**src/rtl/keypad_scan_debounce_pkg.sv**
```systemverilog
// Shared definitions for the keypad scanner: key word width, the
// row/column-to-code lookup, the frame-class encoding and the debounce
// state encoding.
package keypad_scan_debounce_pkg;

    localparam int KEY_WORD_LEN = 5;
    localparam int KP_ROWS      = 4;
    localparam int KP_COLS      = 4;

    // Frame accumulator bit index is row*4 + col (row-major). Entry 0 is
    // the rightmost nibble, so the list reads r3c3 .. r0c0.
    //   r0: 1 2 3 A   r1: 4 5 6 B   r2: 7 8 9 C   r3: E(*) 0 F(#) D
    localparam logic [15:0][3:0] KEY_MAP = {
        4'hD, 4'hF, 4'h0, 4'hE,
        4'hC, 4'h9, 4'h8, 4'h7,
        4'hB, 4'h6, 4'h5, 4'h4,
        4'hA, 4'h3, 4'h2, 4'h1
    };

    typedef enum logic [1:0] {
        FRAME_NONE   = 2'd0,
        FRAME_SINGLE = 2'd1,
        FRAME_MULTI  = 2'd2
    } frame_class_e;

    typedef enum logic {
        ST_IDLE    = 1'b0,
        ST_PRESSED = 1'b1
    } deb_state_e;

    typedef struct packed {
        frame_class_e cls;
        logic [3:0]   code;
    } frame_result_t;

endpackage

```
**src/rtl/keypad_scan_debounce_frame_classifier.sv**
```systemverilog
// keypad_frame_classifier: combinational classification of one full scan
// frame.
//   frame  : 16 active-high key bits, index row*4 + col
//   result : {class, code}; code is only meaningful for FRAME_SINGLE and
//            is forced to 0 otherwise so results compare cleanly.
module keypad_frame_classifier
    import keypad_scan_debounce_pkg::*;
(
    input  logic [15:0]   frame,
    output frame_result_t result
);

    logic [4:0] ones;
    logic [3:0] idx;

    always_comb begin
        ones = '0;
        idx  = '0;
        for (int i = 0; i < 16; i++) begin
            if (frame[i]) begin
                ones = ones + 5'd1;
                idx  = 4'(i);
            end
        end

        result.code = 4'h0;
        if (ones == 5'd0) begin
            result.cls = FRAME_NONE;
        end else if (ones == 5'd1) begin
            result.cls  = FRAME_SINGLE;
            result.code = KEY_MAP[idx];
        end else begin
            result.cls = FRAME_MULTI;
        end
    end

endmodule

```
**src/rtl/keypad_scan_debounce.sv**
```systemverilog
// keypad_scan_debounce: scans a 4x4 active-low matrix keypad, classifies each
// full frame and debounces the result into a stable key word.
//   clk       : CPU clock
//   rst       : asynchronous active-high reset
//   row       : keypad rows, active-low, asynchronous to clk
//   col       : column drive, one-hot active-low
//   key       : {pressed, code[3:0]}
//   key_event : one-cycle pulse on each newly accepted press
module keypad_scan_debounce
    import keypad_scan_debounce_pkg::*;
#(
    parameter int SCAN_DIV       = 50000,
    parameter int DEBOUNCE_SCANS = 4
) (
    input  logic                    clk,
    input  logic                    rst,
    input  logic [KP_ROWS-1:0]      row,
    output logic [KP_COLS-1:0]      col,
    output logic [KEY_WORD_LEN-1:0] key,
    output logic                    key_event
);

    localparam int         DIV_W    = (SCAN_DIV > 1) ? $clog2(SCAN_DIV) : 1;
    localparam logic [DIV_W-1:0] DIV_LAST = DIV_W'(SCAN_DIV - 1);
    localparam logic [3:0] DEB_N    = 4'(DEBOUNCE_SCANS);

    // ---------------- row synchronizer ----------------
    logic [KP_ROWS-1:0] row_s1, row_s2;

    always_ff @(posedge clk or posedge rst) begin
        if (rst) begin
            row_s1 <= '1;
            row_s2 <= '1;
        end else begin
            row_s1 <= row;
            row_s2 <= row_s1;
        end
    end

    // ---------------- column sequencer ----------------
    logic [DIV_W-1:0] div;
    logic [1:0]       col_idx;
    logic [1:0]       col_idx_next;
    logic [15:0]      acc;
    logic [15:0]      frame_now;
    logic             tick;
    logic             frame_end;

    assign tick         = (div == DIV_LAST);
    assign frame_end    = tick && (col_idx == 2'd3);
    assign col_idx_next = col_idx + 2'd1;

    // Accumulator plus the column currently being sampled, so the frame-end
    // classification sees column 3's rows without an extra cycle.
    always_comb begin
        frame_now = acc;
        for (int r = 0; r < KP_ROWS; r++) begin
            if (!row_s2[r]) frame_now[{2'(r), col_idx}] = 1'b1;
        end
    end

    always_ff @(posedge clk or posedge rst) begin
        if (rst) begin
            div     <= '0;
            col_idx <= 2'd0;
            col     <= 4'b1110;
            acc     <= '0;
        end else if (tick) begin
            div     <= '0;
            col_idx <= col_idx_next;
            col     <= ~(4'b0001 << col_idx_next);
            acc     <= frame_end ? 16'h0000 : frame_now;
        end else begin
            div     <= div + DIV_W'(1);
        end
    end

    // ---------------- frame classification ----------------
    frame_result_t res;

    keypad_frame_classifier u_classifier (
        .frame  (frame_now),
        .result (res)
    );

    // ---------------- debounce ----------------
    frame_result_t cand;
    logic [3:0]    cnt;
    logic [3:0]    cnt_next;
    logic          same;
    logic          accept;
    deb_state_e    state;

    assign same     = (res == cand);
    assign cnt_next = !same ? 4'd1 : ((cnt == DEB_N) ? cnt : cnt + 4'd1);
    // Accept only on the frame where the run first reaches the threshold;
    // a saturated run of the same result does not re-accept.
    assign accept   = frame_end && (cnt_next == DEB_N) && !(same && cnt == DEB_N);

    always_ff @(posedge clk or posedge rst) begin
        if (rst) begin
            state     <= ST_IDLE;
            cand      <= '{cls: FRAME_NONE, code: 4'h0};
            cnt       <= 4'd0;
            key       <= '0;
            key_event <= 1'b0;
        end else begin
            key_event <= 1'b0;
            if (frame_end) begin
                cand <= res;
                cnt  <= cnt_next;
                if (accept) begin
                    case (state)
                        ST_IDLE: begin
                            if (res.cls == FRAME_SINGLE) begin
                                state     <= ST_PRESSED;
                                key       <= {1'b1, res.code};
                                key_event <= 1'b1;
                            end
                        end
                        ST_PRESSED: begin
                            if (res.cls == FRAME_SINGLE && res.code != key[3:0]) begin
                                key       <= {1'b1, res.code};
                                key_event <= 1'b1;
                            end else if (res.cls == FRAME_NONE) begin
                                state  <= ST_IDLE;
                                key[4] <= 1'b0;
                            end
                        end
                        default: state <= ST_IDLE;
                    endcase
                end
            end
        end
    end

endmodule
```
**config.mk**
```make
export PLATFORM = asap7
export DESIGN_NAME = keypad_scan_debounce
export DESIGN_NICKNAME = d
export VERILOG_FILES = /design/src/rtl/keypad_scan_debounce_pkg.sv /design/src/rtl/keypad_scan_debounce_frame_classifier.sv /design/src/rtl/keypad_scan_debounce.sv
export SDC_FILE = /design/constraint.sdc
export NUM_CORES = 1
export LEC_CHECK = 0
export ABC_AREA = 1
export BUFFER_PORTS_ARGS = -buffer_cell BUFx2_ASAP7_75t_R
export CAP_MARGIN = 20
export CORE_MARGIN = 1.2
export CORE_UTILIZATION = 63
export CORNER = BC
export DETAILED_ROUTE_END_ITERATION = 8
export PLACE_DENSITY = 0.83
export SLEW_MARGIN = 40
export SYNTH_ARGS = -nofsm -noshare
export SYNTH_HDL_FRONTEND = slang
export SYNTH_SLANG_ARGS = --single-unit
```
**constraint.sdc**
```tcl
# times in ps, capacitances in fF
create_clock -name clk -period 730 [get_ports clk]
set_clock_uncertainty 5 [all_clocks]
set_input_delay 36.5 -clock clk [delete_from_list [all_inputs] [get_ports clk]]
set_output_delay 36.5 -clock clk [all_outputs]
set_load 1 [all_outputs]
```
==> metrics.txt <==
# TYPE chip_impl_metric gauge
chip_impl_metric{name="number_of_global_route_vias_before_repair",unit=""} 4905
chip_impl_metric{name="synthesized_area",unit="um^2"} 75.74
chip_impl_metric{name="asyncSetResetFlopFracSynth",unit=""} 1.000
chip_impl_metric{name="global_routing_usage_on_m3",unit=""} 0.1955
chip_impl_metric{name="total_power",unit="uW"} 247.1
chip_impl_metric{name="timing.critical_path.fanout_max",unit=""} 6
chip_impl_info{name="critical_path_class",value="reg2reg"} 1
chip_impl_metric{name="critical_path.max_stage_delay",unit="ps"} 67
chip_impl_metric{name="num_vias",unit=""} 5066
chip_impl_info{name="yosys-top-cells-area",value="DFFASRHQNx1, OAI21x1, AOI21x1"} 1
chip_impl_metric{name="fin_setup_tns",unit="ps"} 0
chip_impl_metric{name="tightest_slew",unit="ps"} 81.08
chip_impl_info{name="cts_tree",value="done"} 1
chip_impl_info{name="cp_launch_type",value="register"} 1
chip_impl_metric{name="layout-drive-gt1-share",unit=""} 0.2193
chip_impl_metric{name="finish_stage_setup_viols",unit=""} 0
chip_impl_info{name="crit_top_cell",value="NAND2x2"} 1
chip_impl_metric{name="crit_arrival",unit="ps"} 730
chip_impl_metric{name="required",unit="ps"} 759
chip_impl_info{name="grt_most_used_layer",value="M2"} 1
chip_impl_metric{name="max_freq",unit="GHz"} 1.427
chip_impl_metric{name="ant_nets",unit=""} 0
chip_impl_metric{name="clock_sink_count",unit=""} 63
chip_impl_info{name="timing.critical_path.slowest_stage_cell",value="DFFASRHQNx1"} 1
chip_impl_metric{name="hpwlAfterDp",unit="mm"} 1.007
chip_impl_metric{name="final_max_slew_viol_count",unit=""} 0
chip_impl_metric{name="total_clock_buffers_created_by_cts",unit=""} 9
chip_impl_metric{name="leakage",unit="nW"} 46.12
chip_impl_metric{name="die-height",unit="um"} 13.36
chip_impl_metric{name="io_buffers",unit=""} 15
chip_impl_metric{name="route.final.wire_length",unit="mm"} 1.222
chip_impl_metric{name="die_area",unit="um^2"} 178.6
chip_impl_metric{name="floorplan.initialDensity",unit=""} 0.6429
chip_impl_info{name="unrepaired_setup_endpoints_after_global_routing",value="no"} 1
chip_impl_metric{name="wire_length_of_the_first_global_routing_pass",unit="mm"} 2.167
chip_impl_metric{name="gp_congestion",unit=""} 0.5663
chip_impl_metric{name="htree_num_levels",unit=""} 3
chip_impl_metric{name="die_w",unit="um"} 13.36
chip_impl_metric{name="syn2layout_area_growth",unit="%"} 11.74
chip_impl_metric{name="num_rows",unit=""} 40
chip_impl_metric{name="hold_violations",unit=""} 0
chip_impl_metric{name="clock_path_buffers",unit=""} 2
chip_impl_metric{name="grtUsagem4",unit=""} 0.01864
chip_impl_metric{name="post_cts_resized",unit=""} 0
chip_impl_info{name="holdCritPathClass",value="in2async"} 1
chip_impl_metric{name="drt-wirelength-per-cell",unit="um"} 1.599
chip_impl_metric{name="final.period_utilization",unit=""} 0.9603
chip_impl_metric{name="detailedRoute.firstPassIterationCount",unit=""} 4
chip_impl_metric{name="antenna_cells_inserted",unit=""} 0
chip_impl_metric{name="finalNetCount",unit=""} 687
chip_impl_metric{name="synth.yosys.seq_area_share",unit=""} 0.3153
chip_impl_metric{name="synth_area_per_cell",unit="um^2"} 0.1282
chip_impl_metric{name="p_per_cell_area",unit="mW/mm^2"} 2920
chip_impl_metric{name="max_cap_viol_count",unit=""} 0
chip_impl_metric{name="synth-warning-count",unit=""} 1
chip_impl_metric{name="clk_latency",unit="ps"} 47
chip_impl_metric{name="minimum_clock_period_after_layout",unit="ps"} 701.0
chip_impl_metric{name="detail_route.iter0.violations",unit=""} 72
chip_impl_info{name="clock_tree.root_cell",value="BUFx4"} 1
chip_impl_metric{name="core_area",unit="um^2"} 117.8
chip_impl_metric{name="grtUsagem2",unit=""} 0.1998
chip_impl_metric{name="ys_seq_elements",unit=""} 63
chip_impl_metric{name="clock_slew_at_reported_path_ffs",unit="ps"} 18
chip_impl_metric{name="drt_drc_violations_left",unit=""} 0
chip_impl_metric{name="yosys.cell_types.count",unit=""} 38
chip_impl_info{name="yosys.cell_count.top_type",value="INVx1"} 1
chip_impl_info{name="postSynth.topFlopCell",value="DFFASRHQNx1"} 1
chip_impl_metric{name="ir_drop_worst_case_vdd",unit="mV"} 2.227
chip_impl_metric{name="overflow",unit=""} 0
chip_impl_metric{name="post-synth-top-area-fraction",unit=""} 0.3153
chip_impl_metric{name="grt_start_max_net_pins",unit=""} 23
chip_impl_metric{name="syn_inst",unit=""} 591
chip_impl_info{name="synth_common_cells",value="INVx1, OAI21x1, AOI21x1, DFFASRHQNx1, NOR2x1"} 1
chip_impl_metric{name="design.portCount",unit=""} 16
chip_impl_info{name="post-synth-top-area-cell",value="DFFASRHQNx1"} 1
chip_impl_metric{name="worst_case_headroom_to_the_max_slew_limit",unit=""} 0.7466
chip_impl_metric{name="drt-vias-per-instance",unit=""} 6.631
chip_impl_metric{name="overall_track_demand_over_capacity_in_global_routing",unit=""} 0.08822
chip_impl_info{name="outcome",value="completed"} 1
chip_impl_info{name="crit_path_end_kind",value="register"} 1
## metal layers
layer	routed length, um	vias up
M1	-	2040
M2	434	2766
M3	686	239
M4	85	21
M5	15	0
M6	0	0
M7	0	-
## flip-flops by register name (all words and copies together), names as in the netlist
| register | cells |
|---|---|
| state | 1 |
| cnt | 4 |
| div | 16 |
| col | 4 |
| key_event | 1 |
| acc | 16 |
| key | 5 |
| row_s2 | 4 |
| row_s1 | 4 |
| col_idx | 2 |
| cand | 6 |
## repair_timing
action | 4_1_cts | 5_1_grt
endpoints found under the hold margin | 13 | 0
setup buffers | 0 | 1
hold buffers | 9 | 0
setup endpoints to repair | 0 | 2
## cells in the final DEF (no fill, tap or decap), drive strengths merged
cell type / count
AND2: 13
AND3: 17
AND4: 3
AND5: 2
AO21: 40
AO22: 2
AO32: 1
AOI21: 68
AOI211: 1
AOI22: 1
BUF: 43
CKINVDC: 1
DFFASRHQN: 63
FA: 2
INV: 112
NAND2: 48
NAND3: 18
NOR2: 55
NOR3: 2
OA21: 12
OA211: 14
OAI21: 69
OAI22: 1
OR2: 1
OR4: 1
OR5: 1
TIEHI: 63
XNOR2: 3
XOR2: 27
## logic make-up after synthesis
family | share of synthesized area
AOI/OAI and AO/OA | 0.3061
xor gates and xnor gates | 0.06372
adders and majority gates | 0.005390
buffers and inverters | 0.08219
DFF | 0.3153
other | 0.0005775
and+or+nand+nor | 0.2268
## area by class of cell
cell class                      count  area (um^2)
Tap cell                           80        2.333
Multi-Input combinational cell    402        45.59
Fill cell                         602        33.17
Inverter                          109        4.972
Clock inverter                      4       0.5978
Clock buffer                       12        1.618
Timing Repair Buffer               31        2.887
Sequential cell                    63        23.88
Tie cell                           63        2.756
## metrics by stage
stage / hold WS, ps / cells / setup WS, ps / instance area (um^2) / utilization
after floorplan: 21.53 / 653 / 52.92 / 78.46 / -
after global placement: 26.06 / 735 / 42.52 / 80.89 / 0.6866
after detailed placement: 26.56 / 738 / 29.99 / 81.62 / 0.6928
after CTS: 4.902 / 763 / 26.81 / 84.49 / 0.7172
after global routing: 4.760 / 764 / 1.986 / 84.64 / 0.7184
final: 4.795 / 764 / 29.00 / 84.64 / 0.7184
## path summary, 6_finish.rpt
path	from	to	slack [ps]	depth (start not counted)
max in group asynchronous	rst	col[1]$_DFFE_PP1P_	645	5
worst min-delay path	rst	div[11]$_DFF_PP0_	5	3
worst max-delay path	col_idx[1]$_DFFE_PP0P_	key[4]$_DFFE_PP0P_	29	33
worst max register to register	col_idx[1]$_DFFE_PP0P_	key[4]$_DFFE_PP0P_	29	33
worst min register to register	row_s1[2]$_DFF_PP1_	row_s2[2]$_DFF_PP1_	25	1
min in group clk	row[1]	row_s1[1]$_DFF_PP1_	6	3
## worst max-delay path: cells and delay by family (launching register included)
kind            cells  cell delay [ps]
compound gates      5              105
xor+xnor            1               31
fa+ha+maj           2               78
buf+inv             5               69
flops               1               67
simple gates       20              323
## power breakdown
part,leakage (nW),total [mW],switching (mW),internal [mW]
registers,6.52,0.0774,0.000710,0.0767
logic,37.9,0.0552,0.0365,0.0186
clock network,1.68,0.115,0.0534,0.0611
total,46.1,0.247,0.0907,0.156
No activity file was read; power rests on OpenSTA's default activity.
